<file path="src/rtl/div_unit_pkg.sv">
// Shared execute-stage encodings for the iterative divider: div_op codes,
// handshake FSM states and small op-decode helpers.
package div_unit_pkg;

    localparam logic [1:0] OP_DIV  = 2'b00;
    localparam logic [1:0] OP_DIVU = 2'b01;
    localparam logic [1:0] OP_REM  = 2'b10;
    localparam logic [1:0] OP_REMU = 2'b11;

    typedef enum logic [1:0] {
        ST_IDLE = 2'd0,
        ST_CALC = 2'd1,
        ST_DONE = 2'd2
    } div_state_e;

    // Bit 0 clear selects the signed flavour (DIV/REM).
    function automatic logic op_is_signed(input logic [1:0] op);
        return ~op[0];
    endfunction

    // Bit 1 set selects the remainder (REM/REMU).
    function automatic logic op_is_rem(input logic [1:0] op);
        return op[1];
    endfunction

endpackage

</file>
<file path="src/rtl/div_unit_core.sv">
// Unsigned restoring shift-subtract datapath, one quotient bit per cycle, MSB first.
// Ports:
//   clk, rst      clock, async active-high reset
//   start         load operands and begin LEN iterations
//   flush         abandon the running division
//   dividend      unsigned dividend (sampled on start)
//   divisor       unsigned divisor, non-zero (sampled on start)
//   done_c        high in the cycle whose edge completes the last iteration
//   quotient_c    quotient after the current iteration (final when done_c)
//   remainder_c   remainder after the current iteration (final when done_c)
module div_unit_core #(
    parameter int unsigned LEN = 32
) (
    input  logic           clk,
    input  logic           rst,
    input  logic           start,
    input  logic           flush,
    input  logic [LEN-1:0] dividend,
    input  logic [LEN-1:0] divisor,
    output logic           done_c,
    output logic [LEN-1:0] quotient_c,
    output logic [LEN-1:0] remainder_c
);

    localparam int unsigned CW = $clog2(LEN);

    logic [LEN-1:0] rem_q, rem_d;
    logic [LEN-1:0] quo_q, quo_d;
    logic [LEN-1:0] dvs_q, dvs_d;
    logic [CW-1:0]  cnt_q, cnt_d;
    logic           run_q, run_d;

    // Trial remainder is one bit wider than the operands; its MSB is the borrow.
    logic [LEN:0]   trial_c;
    logic [LEN:0]   diff_c;
    logic           fits_c;

    // One restoring step: shift in the next dividend bit, subtract if it fits.
    always_comb begin
        trial_c     = {rem_q, quo_q[LEN-1]};
        diff_c      = trial_c - {1'b0, dvs_q};
        fits_c      = ~diff_c[LEN];
        remainder_c = fits_c ? diff_c[LEN-1:0] : trial_c[LEN-1:0];
        quotient_c  = {quo_q[LEN-2:0], fits_c};
        done_c      = run_q && (cnt_q == CW'(LEN - 1));
    end

    // Load / iterate / stop control.
    always_comb begin
        rem_d = rem_q;
        quo_d = quo_q;
        dvs_d = dvs_q;
        cnt_d = cnt_q;
        run_d = run_q;
        if (flush) begin
            run_d = 1'b0;
            cnt_d = '0;
        end else if (start) begin
            rem_d = '0;
            quo_d = dividend;
            dvs_d = divisor;
            cnt_d = '0;
            run_d = 1'b1;
        end else if (run_q) begin
            rem_d = remainder_c;
            quo_d = quotient_c;
            cnt_d = done_c ? '0 : cnt_q + CW'(1);
            run_d = ~done_c;
        end
    end

    always_ff @(posedge clk or posedge rst) begin
        if (rst) begin
            rem_q <= '0;
            quo_q <= '0;
            dvs_q <= '0;
            cnt_q <= '0;
            run_q <= 1'b0;
        end else begin
            rem_q <= rem_d;
            quo_q <= quo_d;
            dvs_q <= dvs_d;
            cnt_q <= cnt_d;
            run_q <= run_d;
        end
    end

endmodule

</file>
<file path="src/rtl/div_unit.sv">
// RV32M DIV/DIVU/REM/REMU unit: request/response handshake FSM, special-case
// resolution at accept, operand sign handling around the unsigned core.
// Ports:
//   clk, rst              clock, async active-high reset
//   in_valid / in_ready   request handshake (div_op, dividend, divisor)
//   flush                 pipeline kill, returns to IDLE
//   out_valid / out_ready response handshake (result)
//   busy                  high while an operation is in CALC or DONE
module div_unit
    import div_unit_pkg::*;
#(
    parameter int unsigned LEN = 32
) (
    input  logic           clk,
    input  logic           rst,
    input  logic           in_valid,
    output logic           in_ready,
    input  logic [1:0]     div_op,
    input  logic [LEN-1:0] dividend,
    input  logic [LEN-1:0] divisor,
    input  logic           flush,
    output logic           out_valid,
    input  logic           out_ready,
    output logic [LEN-1:0] result,
    output logic           busy
);

    localparam logic [LEN-1:0] MIN_VAL = {1'b1, {(LEN-1){1'b0}}};

    div_state_e     state_q, state_d;
    logic [LEN-1:0] result_q, result_d;
    logic           in_ready_q, in_ready_d;
    logic           out_valid_q, out_valid_d;
    logic           busy_q, busy_d;
    logic           is_rem_q, is_rem_d;
    logic           neg_q, neg_d;

    logic           sgn_c, a_neg_c, b_neg_c, start_c;
    logic [LEN-1:0] a_abs_c, b_abs_c, sel_c;
    logic           core_done_c;
    logic [LEN-1:0] core_quo_c, core_rem_c;

    // Magnitudes for signed ops; the most negative value maps to 2^(LEN-1) unsigned.
    always_comb begin
        sgn_c   = op_is_signed(div_op);
        a_neg_c = sgn_c & dividend[LEN-1];
        b_neg_c = sgn_c & divisor[LEN-1];
        a_abs_c = a_neg_c ? ({LEN{1'b0}} - dividend) : dividend;
        b_abs_c = b_neg_c ? ({LEN{1'b0}} - divisor) : divisor;
    end

    div_unit_core #(.LEN(LEN)) u_core (
        .clk         (clk),
        .rst         (rst),
        .start       (start_c),
        .flush       (flush),
        .dividend    (a_abs_c),
        .divisor     (b_abs_c),
        .done_c      (core_done_c),
        .quotient_c  (core_quo_c),
        .remainder_c (core_rem_c)
    );

    assign sel_c = is_rem_q ? core_rem_c : core_quo_c;

    // Handshake FSM next-state and registered-output computation.
    always_comb begin
        state_d  = state_q;
        result_d = result_q;
        is_rem_d = is_rem_q;
        neg_d    = neg_q;
        start_c  = 1'b0;
        unique case (state_q)
            ST_IDLE: begin
                if (in_valid && !flush) begin
                    is_rem_d = op_is_rem(div_op);
                    // Remainder follows the dividend sign; quotient negates on sign mismatch.
                    neg_d    = op_is_rem(div_op) ? a_neg_c : (a_neg_c ^ b_neg_c);
                    if (divisor == '0) begin
                        result_d = op_is_rem(div_op) ? dividend : '1;
                        state_d  = ST_DONE;
                    end else if (sgn_c && (dividend == MIN_VAL) && (divisor == '1)) begin
                        result_d = op_is_rem(div_op) ? '0 : MIN_VAL;
                        state_d  = ST_DONE;
                    end else begin
                        start_c  = 1'b1;
                        state_d  = ST_CALC;
                    end
                end
            end
            ST_CALC: begin
                if (core_done_c) begin
                    result_d = neg_q ? ({LEN{1'b0}} - sel_c) : sel_c;
                    state_d  = ST_DONE;
                end
            end
            ST_DONE: begin
                if (out_ready) begin
                    state_d = ST_IDLE;
                end
            end
            default: state_d = ST_IDLE;
        endcase
        if (flush) begin
            state_d = ST_IDLE;
        end
        in_ready_d  = (state_d == ST_IDLE);
        out_valid_d = (state_d == ST_DONE);
        busy_d      = (state_d != ST_IDLE);
    end

    always_ff @(posedge clk or posedge rst) begin
        if (rst) begin
            state_q     <= ST_IDLE;
            result_q    <= '0;
            in_ready_q  <= 1'b1;
            out_valid_q <= 1'b0;
            busy_q      <= 1'b0;
            is_rem_q    <= 1'b0;
            neg_q       <= 1'b0;
        end else begin
            state_q     <= state_d;
            result_q    <= result_d;
            in_ready_q  <= in_ready_d;
            out_valid_q <= out_valid_d;
            busy_q      <= busy_d;
            is_rem_q    <= is_rem_d;
            neg_q       <= neg_d;
        end
    end

    assign in_ready  = in_ready_q;
    assign out_valid = out_valid_q;
    assign busy      = busy_q;
    assign result    = result_q;

endmodule

</file>
<file path="config.mk">
export PLATFORM = ihp-sg13g2
export DESIGN_NAME = div_unit
export DESIGN_NICKNAME = d
export VERILOG_FILES = /design/src/rtl/div_unit_pkg.sv /design/src/rtl/div_unit_core.sv /design/src/rtl/div_unit.sv
export SDC_FILE = /design/constraint.sdc
export NUM_CORES = 1
export LEC_CHECK = 0
export BUFFER_PORTS_ARGS = -buffer_cell sg13g2_buf_2
export CELL_PAD_IN_SITES_DETAIL_PLACEMENT = 1
export CELL_PAD_IN_SITES_GLOBAL_PLACEMENT = 2
export CORE_ASPECT_RATIO = 1.4
export CORE_MARGIN = 18
export CORE_UTILIZATION = 36
export DETAILED_ROUTE_END_ITERATION = 16
export PLACE_DENSITY_LB_ADDON = 0.1
export SYNTH_ARGS = -nofsm -noshare
export SYNTH_HDL_FRONTEND = slang
export SYNTH_HIERARCHICAL = 1
export SYNTH_SLANG_ARGS = --single-unit
export TNS_END_PERCENT = 50
</file>
<file path="constraint.sdc">
create_clock -name clk -period 3.2 [get_ports clk]
set_input_delay 0.48 -clock clk [delete_from_list [all_inputs] [get_ports clk]]
set_output_delay 0.48 -clock clk [all_outputs]
set_load 0.03 [all_outputs]
</file>
## Yosys cells after proc, flatten, opt, wreduce, memory -nomap -nowiden

Cells that the tools add are included.

- Memories: 0
- Latch bits: 0
- RAM bits: 0
- Output and inout bits: 35
- Memory bits (read-only): 0
- Logic and storage cells: 84
- Bits in registers: 141

- Multiplexer cells: 35
- Eq/ne operators: 9
- Bitwise operators: 7
- Reduce and logical (&&, ||, !) cells: 16
- Div/mod/pow operators: 0
- $mul: 0
- Add/sub/neg operators: 5
- Magnitude comparators: 0
- Shift operators: 0

Operator list:

| operator | number |
|---|---|
| two-way mux 32 bit | 15 |
| subtractor 1 x 32 -> 32 bit, first input constant | 3 |
| equality test 32 bit, second input constant | 2 |
| case mux 32 bit (2 select lines) | 1 |
| subtractor 33 x 32 -> 33 bit | 1 |
| logical NOT 32 bit | 1 |
| two-way mux 5 bit | 4 |
| two-way mux 2 bit | 6 |
| two-way mux 1 bit | 8 |
| case mux 2 bit (3 select lines) | 1 |
| AND reduction 2 bit | 3 |
| nonzero test 2 bit | 3 |
| adder 5 x 1 -> 5 bit, second input constant | 1 |
| equality test 5 bit, second input constant | 1 |
| equality test 2 bit, second input constant | 2 |
| logical AND 1 bit | 4 |
| logical NOT 2 bit | 2 |
| inverter 1 bit | 4 |
| AND reduction 4 bit | 1 |
| inequality test 3 bit, second input constant | 1 |
| nonzero test 3 bit | 1 |
| bitwise AND 1 bit | 2 |
| equality test 2 x 1 -> 1 bit, second input constant | 1 |
| inequality test 2 x 1 -> 1 bit, second input constant | 1 |
| 3 further kinds | 3 |

## Depth between registers and ports, before layout

Gate-level depths: netlist of the first run.

- Depth in word-level cells: 9
- Depth in mapped cells: 28
- Mapped depth without buffers: 20

## By module

The synthesis of the first run kept the hierarchy.

Modules (own cells, without submodules):

| module | times used | area an instance (µm²) | cells an instance |
|---|---|---|---|
| div_unit_core | 1 | 13937.0 | 1009 |
| div_unit | 1 | 7904.5 | 620 |

## Least setup slack after synthesis of the first run

Ideal clock, no wire load.

- Kind: reg2reg
- From: register u_core.dvs_q[5]
- To: register result_q[31], in the netlist result[31]
- Data arrival time: 3.279 ns
- Data required time: 3.061 ns
- Path slack: -0.218 ns
- Path buffers: 7
- Stages on the path, launching flop included: 27
- Setup time: 0.139 ns
- Period minus slack after synthesis: 3.418 ns
- Cell sequence: dfrbpq_1 -> nor2b_2 -> nor3_1 -> or4_1 -> buf_1 -> a21oi_2 -> nand2_2 -> a221oi_1 -> a221oi_1 -> a221oi_1 -> a21o_1 -> nand3_1 -> buf_4 -> a21oi_1 -> buf_4 -> buf_8 -> buf_8 -> nor2_1 -> buf_1 -> nor4_1 -> a21oi_1 -> nor4_1 -> nand3_1 -> buf_2 -> o21ai_1 -> xnor2_1 -> a221oi_1

- Word-level cells in the longest chain between the ends: 7
- Elaborated cells between the ends (all ways): 8

RTL lines:

| item | line | RTL |
|---|---|---|
| start: declaration | div_unit_core.sv:29 | `logic [LEN-1:0] dvs_q, dvs_d;` |
| start signal: assignment | div_unit_core.sv:82 | `dvs_q <= dvs_d;` |
| subtractor 33 x 32 -> 33 bit | div_unit_core.sv:41 | `diff_c = trial_c - {1'b0, dvs_q};` |
| inverter 1 bit | div_unit_core.sv:42 | `fits_c = ~diff_c[LEN];` |
| net u_core.fits_c | div_unit_core.sv:36 | `logic fits_c;` |
| two-way mux 32 bit | div_unit.sv:64 | `assign sel_c = is_rem_q ? core_rem_c : core_quo_c;` |
| subtractor 1 x 32 -> 32 bit | div_unit.sv:93 | `result_d = neg_q ? ({LEN{1'b0}} - sel_c) : sel_c;` |
| two-way mux 32 bit | div_unit.sv:93 |  |
| two-way mux 32 bit | div_unit.sv:92 | `if (core_done_c) begin` |
| case mux 32 bit (2 select lines) | div_unit.sv:73 | `unique case (state_q)` |
| end signal: assignment | div_unit.sv:123 | `result_q <= result_d;` |
| end: declaration | div_unit.sv:31 | `logic [LEN-1:0] result_q, result_d;` |

The timed path passes the listed nets, and every way through them passes these cells. The select of a mux whose other input is x is not followed.
A chain may end at the register's enable or synchronous reset.

## Worst setup path after layout of the first run

- From: register u_core.dvs_q[0]
- To: register result_q[31], in the netlist result[31]

- Word-level cells in the longest chain between the ends: 7
- Elaborated cells between the ends (all ways): 8

RTL lines:

| item | line | RTL |
|---|---|---|
| subtractor 33 x 32 -> 33 bit | div_unit_core.sv:41 |  |
| two-way mux 32 bit | div_unit_core.sv:43 | `remainder_c = fits_c ? diff_c[LEN-1:0] : trial_c[LEN-1:0];` |
| net core_rem_c[23] | div_unit.sv:41 | `logic [LEN-1:0] core_quo_c, core_rem_c;` |
| two-way mux 32 bit | div_unit.sv:64 |  |
| subtractor 1 x 32 -> 32 bit | div_unit.sv:93 |  |
| two-way mux 32 bit | div_unit.sv:93 |  |
| two-way mux 32 bit | div_unit.sv:92 |  |
| case mux 32 bit (2 select lines) | div_unit.sv:73 |  |

The timed path passes the listed nets, and every way through them passes these cells. The select of a mux whose other input is x is not followed.

==> results.cfg, run 1 <==
[run_status]
outcome = finished, violations left
violations = fanout limit, setup timing

[worst_setup_path]
cpMostUsedCell = buf_1
critPathKind = flip-flop to flip-flop
cp_num_buf_inv = 12
crit_family = simple AND/OR/NAND/NOR gates
cp_max_fo = 3
slowest_delay_ns = 0.19
start_kind = flip-flop
critPathSlowestCell = dfrbpq_2
end_kind = flip-flop
required_ns = 3.35
arrival_ns = 3.81

[cells_and_area]
layout-drive-gt1-share_pct = 13.89
final_area_um2 = 27230
syn2layout_area_growth_pct = 24.64
utilization_pct = 45.60
layout.nets = 2134
fin_cells = 2073
num_antenna_cells = 0

[clocking]
cts_sinks = 140
cts_hold_buf = 0
root_buffer = buf_16
cts_inserted_buffers = 49
h-tree-depth = 5
clock_latency_ns = 0.30
cts_tree = built
path_clk_slew_ns = 0.02
cts_buffer_depth = 3

[routing]
drtIter0Drc = 504
drc = 0
first_pass_iters = 4
wirelength_mm = 60.03
wl_per_cell_um = 28.96
vias_per_cell = 6.149
via_count = 12750
ant_nets = 0

[sta]
timing.final.crit_share_pct = 114.1
setup_ws_ns = -0.4527
fin_crit_ns = 3.653
tightest_slew_ns = 0.3672
max_freq_mhz = 273.8
slew_violations = 0
hold_ws_ns = 0.2805
hold_viol = 0
max-slew-margin-rel_pct = 85.36
drv_fanout = 1
worst_clock_skew_ns = 0.007469
rsz0062_at_grt = yes
setup_viol = 30

[floorplan]
io_pins = 106
dieHeight_um = 327.5
fp-row-count = 76
start_util_pct = 36.58
core_um2 = 59710
taps = 0
dieArea_um2 = 79960
fp.dieW_um = 244.2

[grt]
grt_max_degree = 17
grt_pass1_wl_mm = 91.78
gr-total-overflow = 0
antenna_found_initial = 0
grt_use_total_pct = 9.884
grt_pass1_vias = 13430

[placement]
portBuffers = 105
dp_hpwl_mm = 48.00
place_area_um2 = 24140
gp_congestion = 0.4901
dp.cells = 1936

[synthesis]
synth_fp_nets = 1700
synth.distinct_cells = 36
synth_warnings = 4
synthCells = 1629
synth_seq_cells = 140
synth_ff_type = dfrbpq_1
netlist_area_um2 = 21840
syn_avg_cell_area_um2 = 13.41
seq_area_frac_synth_pct = 31.40

[pwr]
p_int_mw = 6.694
switching_power_mw = 2.975
cellLeakagePower_nw = 1995
irDropWorstVdd_v = 0.01191
combPwrFrac_pct = 36.9
total_power_mw = 9.671
p_clk_share_pct = 31.2
powerDensity_nw_per_um2 = 355.2
power_frac_seq_pct = 31.9
swShare_pct = 30.76

[run]
drv_cap = 0

[worst_hold_path]
min_path_type = flip-flop to flip-flop
per-stage QoR:
step	setup TNS, ns	worst slack (ns)
global route	-21.72	-0.7748
global placement	-7.707	-0.3707
CTS	-7.340	-0.3129
finish	-10.48	-0.4527
floorplan	-0.9697	-0.1106
detailed placement	-10.72	-0.5080
cell type report:
cell class / instances / area (um^2)
clock inverters: 12 / 65.32
inverters: 69 / 375.6
clock buffers: 49 / 2223
multi-input cells: 1245 / 13080
fillers: 4352 / 32480
repair buffers: 558 / 4621
flip-flops and latches: 140 / 6862
Yosys cell counts, types with 24 or more instances:
| library cell | number | area share (%) |
|---|---|---|
| o21ai_1 | 170 | 7.1 |
| dfrbpq_1 | 140 | 31 |
| buf_1 | 131 | 4.4 |
| nand2_1 | 131 | 4.4 |
| a21oi_1 | 111 | 4.6 |
| nor2_1 | 100 | 3.3 |
| xnor2_1 | 97 | 6.4 |
| nand3_1 | 80 | 3.3 |
| nor2b_1 | 80 | 3.3 |
| inv_1 | 69 | 1.7 |
| nor3_1 | 67 | 2.8 |
| a22oi_1 | 56 | 2.8 |
| nand2b_1 | 55 | 2.3 |
| xor2_1 | 55 | 3.7 |
| mux2_1 | 49 | 4.1 |
| nor3_2 | 32 | 2.4 |
| nand4_1 | 25 | 1.2 |
| and2_1 | 24 | 1.0 |
cell usage in the layout, fill, tap and decap left out, types with 14 or more instances in the layout:
cell type	count
buf_1	388
o21ai_1	170
buf_2	149
dfrbpq_1	138
nand2_1	127
a21oi_1	105
nor2_1	97
xnor2_1	97
inv_1	81
nor2b_1	80
nand3_1	80
nor3_1	63
a22oi_1	56
nand2b_1	55
xor2_1	55
buf_16	50
mux2_1	49
nor3_2	36
nand4_1	25
and2_1	24
a21o_1	19
nor4_1	15
or4_1	14
layer usage:
layer	wire [um]	GRT usage, %	share of wire, %	vias up
Metal4	1944	0.2983	3.2	0
Metal3	25950	15.30	43	235
Metal1	-	-	-	6552
Metal5	0	0	0	-
Metal2	32140	24.81	54	5959
worst reg2reg max path, delay by kind of cell, from the launching register on:
family	cells	stage delay [ns]
compound gates	8	0.88
xor+xnor	3	0.36
buf+inv	12	0.91
flops	1	0.19
simple gates	9	1.15
logic make-up after synthesis:
kind of cell	share of synthesized area [%]
AND/OR/NAND/NOR	28.57
AO/OA/AOI/OAI	16.49
buffers and inverters	9.370
XOR/XNOR	10.10
flip-flops	31.40
multiplexers	4.070
power by group through the flow:
stage / clock network (mW) / logic [mW] / registers [mW]
floorplan: 0 / 2.29 / 2.97
global placement: 0 / 3.22 / 3.09
detailed placement: 0 / 3.27 / 3.10
CTS: 3.04 / 3.45 / 3.09
global route: 3.14 / 3.96 / 3.13
finish: 3.02 / 3.57 / 3.08
registers in the layout, indices dropped and copies added, names as in the netlist:
name,count
busy,1
u_core/dvs_q,32
u_core/run_q,1
in_ready,1
result,32
out_valid,1
u_core/rem_q,32
u_core/quo_q,32
is_rem_q,1
state_q,1
neg_q,1
u_core/cnt_q,5
timing repair:
action	4_1_cts	5_1_grt
setup buffers	55	25
gates resized for setup	25	25
pin swaps	43	51
setup endpoints to repair	29	37
worst paths after layout:
| path | start | endpoint | slack, ns | cells after the start |
|---|---|---|---|---|
| setup / recovery | u_core/dvs_q[0] | result[31] | -0.45 | 32 |
| hold / removal | result[0] | result[0] | 0.28 | 2 |
| setup reg to reg | u_core/dvs_q[0] | result[31] | -0.45 | 32 |
| hold reg to reg | result[0] | result[0] | 0.28 | 2 |
| max in group asynchronous | rst | u_core/rem_q[30] | 1.80 | 5 |
| min in group asynchronous | rst | result[0] | 0.54 | 2 |
No activity file was read; power rests on OpenSTA's default activity.
==> inputs of run 2 (changes only) <==
- CELL_PAD_IN_SITES_GLOBAL_PLACEMENT: 2 -> 1
- CORE_UTILIZATION: 36 -> 40
==> run 2 against run 1 <==
Compared with the run above:
- the run still ends with fanout limit, setup timing unresolved
- fmax rose by 3.1%
- setup slack better by 0.11 ns
- flip-flop and latch count stayed put
- final cell count is 0.19% higher
- clock skew grew 0.0017 ns
- sequential power is essentially flat
- routed wire length fell by 3.8%
- clock power decreased by 28%
- first-iteration DRC count grew 20%
- critical path depth unchanged
- cell area decreased by 1.7%
- via count decreased by 0.38%
- critical endpoint is now result[14]
- largest power group unchanged
==> results.cfg, run 2 (synthesized netlist as in run 1, its figures left out) <==
[sta]
tightest_slew_ns = 0.6432
slew_violations = 0
fin_crit_ns = 3.542
worst_clock_skew_ns = 0.009153
max-slew-margin-rel_pct = 74.35
hold_viol = 0
setup_viol = 28
setup_ws_ns = -0.3417
hold_ws_ns = 0.2776
timing.final.crit_share_pct = 110.7
max_freq_mhz = 282.4
drv_fanout = 1
tns_ns = -7.405
rsz0062_at_grt = yes

[routing]
route.metal4.wl_mm = 1.906
dr.max_layer_used = Metal5
drc = 0
vias_per_cell = 6.114
wirelength_mm = 57.72
wl_metal2_mm = 30.84
wl_per_cell_um = 27.79
first_pass_iters = 4
ant_nets = 0
wl_metal3_mm = 24.96
via_count = 12700
drtIter0Drc = 603

[clocking]
clock_latency_ns = 0.38
root_buffer = buf_8
cts_tree = built
cts_sinks = 140
cts_inserted_buffers = 49
path_clk_slew_ns = 0.03
h-tree-depth = 5
cts_hold_buf = 0
cts_buffer_depth = 3

[pwr]
cellLeakagePower_nw = 1626
powerDensity_nw_per_um2 = 327.2
irDropWorstVdd_v = 0.006329
total_power_mw = 8.762

[floorplan]
io_pins = 106
start_util_pct = 40.78
fp.dieW_um = 233.5
dieHeight_um = 312.5
taps = 0
fp-row-count = 72
dieArea_um2 = 72970
core_um2 = 53560

[grt]
grt_pass1_vias = 13280
grt_pass1_wl_mm = 89.53
gr-total-overflow = 0
grt_use_total_pct = 10.44
antenna_found_initial = 0
grt_max_degree = 17

[cells_and_area]
fin_cells = 2077
final_common_cell = buf_1
final_cell_mix = 382 x buf_1, 170 x o21ai_1, 145 x buf_2, 136 x dfrbpq_1, 129 x nand2_1
layout-drive-gt1-share_pct = 14.44
syn2layout_area_growth_pct = 22.58
layout.nets = 2138
num_antenna_cells = 0

[worst_hold_path]
hp-start = result[2]
min_path_type = flip-flop to flip-flop
min_path_cells = 2
hold_end = result[2]

[placement]
gp_congestion = 0.5113
dpl_worst_slack_ns = -0.4549
portBuffers = 105
dp_hpwl_mm = 45.95
dp.cells = 1938

[worst_setup_path]
rrSetupSlack_ns = -0.34
critPathKind = flip-flop to flip-flop
end_kind = flip-flop
worstRegToRegCells = 32
cpMostUsedCell = buf_1
arrival_ns = 3.79
start_kind = flip-flop
cp_max_fo = 4
critPathSlowestCell = a221oi_1
required_ns = 3.45
slowest_delay_ns = 0.21
r2r-end = result[14]
r2r-start = u_core/dvs_q[0]

[run_status]
outcome = finished, violations left
violations = fanout limit, setup timing

[run]
drv_cap = 0
run 2: layout make-up:
cell class | count | area (um^2)
clock buffers | 49 | 1504
clock inverters | 12 | 65.32
fillers | 3925 | 26790
inverters | 69 | 375.6
multi-input cells | 1245 | 13070
flip-flops and latches | 140 | 6866
repair buffers | 562 | 4897
run 2: routing by layer:
layer / up-vias / GRT usage (%)
Metal1: 6554 / -
Metal2: 5918 / 26.18
Metal4: 2 / 0.5216
Metal3: 224 / 16.13
Metal5: - / 0
run 2: through the flow:
stage          cell area, um^2  util [%]
2_1_floorplan            21880         -
3_3_place_gp             24390     45.53
3_5_place_dp             24390     45.53
4_1_cts                  26580     49.62
5_1_grt                  26780     49.99
6_report                 26780     49.99
run 2: worst max-delay path, delay by kind of cell, from the launching register on:
family	cells	cell delay (ns)
buf+inv	16	1.29
xor+xnor	2	0.24
simple gates	6	0.50
compound gates	7	1.08
mux	1	0.13
flops	1	0.19
run 2: worst max path at each step:
stage | start | endpoint | cells past startpoint
global placement | u_core/quo_q[31] | result[28] | 24
finish | u_core/dvs_q[0] | result[14] | 32
CTS | u_core/rem_q[1] | result[31] | 26
global route | u_core/dvs_q[0] | result[31] | 25
floorplan | u_core/dvs_q[5] | result[31] | 25
detailed placement | u_core/quo_q[31] | result[31] | 24
run 2: repair_timing:
action | CTS | global route
setup buffers | 69 | 19
gates resized for setup | 28 | 17
pin swaps | 47 | 40
setup endpoints to repair | 29 | 33
run 2: where the power goes:
part	internal (mW)	switching, mW
combinational	1.61	1.91
sequential	2.85	0.238
clock	1.49	0.669
total	5.95	2.81
==> inputs of run 3 (changes only) <==
- BUFFER_PORTS_ARGS: -buffer_cell sg13g2_buf_2 -> default
- DONT_BUFFER_PORTS: default -> 1
- TNS_END_PERCENT: 50 -> 20
==> run 3 against run 2 <==
Compared with the run above:
- the run still ends with fanout limit, setup timing unresolved
- sequential power is essentially flat
- setup slack got worse by 0.022 ns
- non-clock buffer count down 159
- flip-flop and latch count unchanged
- clock-buffer cell count unchanged
- fmax down 0.62%
- routed wire length down 2.8%
- register-to-register slack worse by 0.02 ns
- critical path depth shrank 5
==> results.cfg, run 3 (synthesized netlist as in run 1, its figures left out) <==
[run_status]
outcome = finished, violations left
violations = fanout limit, setup timing

[placement]
dp_hpwl_mm = 45.45
dpl_worst_slack_ns = -0.5194
dp.cells = 1823
portBuffers = 0
gp_congestion = 0.5068

[pwr]
irDropWorstVdd_v = 0.01819
powerDensity_nw_per_um2 = 340.9
swShare_pct = 31.93
switching_power_mw = 2.739
power_frac_seq_pct = 35.9
cellLeakagePower_nw = 1720
p_clk_share_pct = 25.5
combPwrFrac_pct = 38.6
p_int_mw = 5.838

[floorplan]
dieHeight_um = 312.5
dieArea_um2 = 72970
io_pins = 106
fp.dieW_um = 233.5
start_util_pct = 40.78
taps = 0
fp-row-count = 72
core_um2 = 53560

[worst_setup_path]
critPathKind = flip-flop to flip-flop
end_kind = flip-flop
slowest_delay_ns = 0.20
critPathSlowestCell = a221oi_1
required_ns = 3.44
arrival_ns = 3.81
start_kind = flip-flop
cp_max_fo = 8

[sta]
slew_violations = 0
timing.final.crit_share_pct = 111.4
drv_fanout = 1
max_freq_mhz = 280.6
worst_clock_skew_ns = 0.008926
rsz0062_at_grt = yes
fin_crit_ns = 3.564
setup_ws_ns = -0.3639
hold_viol = 0
max-slew-margin-rel_pct = 85.81
tightest_slew_ns = 0.3558
setup_viol = 27

[grt]
gr-total-overflow = 0
grt_max_degree = 20
grt_pass1_vias = 12540
grt_pass1_wl_mm = 86.66
antenna_found_initial = 0
grt_use_total_pct = 10.20

[routing]
drtIter0Drc = 659
via_count = 12050
first_pass_iters = 5
wl_per_cell_um = 29.24
route.metal4.wl_mm = 1.396
wirelength_mm = 56.08
ant_nets = 0
vias_per_cell = 6.281
wl_metal3_mm = 24.99
drc = 0
wl_metal2_mm = 29.69

[run]
drv_cap = 0

[clocking]
cts_hold_buf = 0
cts_inserted_buffers = 49
cts_tree = built
root_buffer = buf_8
h-tree-depth = 5
cts_buffer_depth = 3
cts_sinks = 140
path_clk_slew_ns = 0.03
clock_latency_ns = 0.39

[cells_and_area]
num_antenna_cells = 0
syn2layout_area_growth_pct = 15.18
layout.nets = 1979
final_common_cell = buf_1
final_cell_mix = 348 x buf_1, 170 x o21ai_1, 137 x dfrbpq_1, 130 x nand2_1, 104 x a21oi_1
fin_cells = 1918
layout-drive-gt1-share_pct = 9.281
n_fill_cell = 3919

[worst_hold_path]
min_path_type = input port to flip-flop
==> run 3: changes by cell type in the layout (fill, tap and decap cells not counted), sizes merged <==
cell | before | now
buf | 611 | 452
==> run 3: repair_timing <==
item,CTS,global route
endpoints found under the setup margin,29,39
pin swaps,35,37
setup buffers,29,17
gates resized for setup,19,32
==> run 3: metal layers <==
metal	share of wire, %	global-route usage, %	vias to the layer above
Metal5	0	0	-
Metal4	2.5	0.1837	0
Metal3	45	16.05	220
Metal2	53	25.55	5597
Metal1	-	-	6229
==> run 3: area by class of cell <==
type	instances	area [um^2]	share of cell area (%)
clock inverter	12	65.32	0.2596
timing repair buffer	403	3257	12.94
inverter	69	375.6	1.493
clock buffer	49	1504	5.978
multi-input combinational	1245	13090	52.04
sequential	140	6864	27.28
==> run 3: through the flow <==
stage	utilization, %	TNS (ns)	hold WS (ns)	instance area, um^2	power, mW
floorplan	-	-1.037	0.2683	21880	5.256
global placement	43.17	-7.931	0.2867	23120	6.158
detailed placement	43.17	-10.55	0.2890	23120	6.217
CTS	46.71	-7.222	0.1177	25020	8.547
global route	46.97	-17.82	0.1204	25160	9.118
finish	46.97	-7.271	0.1504	25160	8.578
==> run 3: worst paths after layout <==
check / depth (start not counted) / endpoint / slack [ns] / start
max: 27 / result[31] / -0.36 / u_core/quo_q[31]
min: 1 / u_core/run_q / 0.15 / flush
max reg2reg: 27 / result[31] / -0.36 / u_core/quo_q[31]
min reg2reg: 2 / u_core/quo_q[2] / 0.30 / u_core/quo_q[2]
max in group asynchronous: 4 / u_core/rem_q[25] / 1.95 / rst
min in group asynchronous: 1 / result[11] / 0.41 / rst
==> run 3: power groups by stage <==
| stage | Combinational, mW | Clock (mW) | Sequential (mW) |
|---|---|---|---|
| detailed placement | 3.12 | 0 | 3.10 |
| global placement | 3.07 | 0 | 3.09 |
| floorplan | 2.29 | 0 | 2.97 |
| global route | 3.68 | 2.31 | 3.12 |
| CTS | 3.26 | 2.21 | 3.08 |
| finish | 3.31 | 2.18 | 3.08 |
==> run 3: worst max-delay path, delay by kind of cell (launching register included) <==
family | cells | cell delay [ns]
and+or+nand+nor | 9 | 1.00
buffers and inverters | 7 | 0.80
AOI/OAI and AO/OA | 9 | 1.21
xor gates and xnor gates | 2 | 0.21
DFF | 1 | 0.19
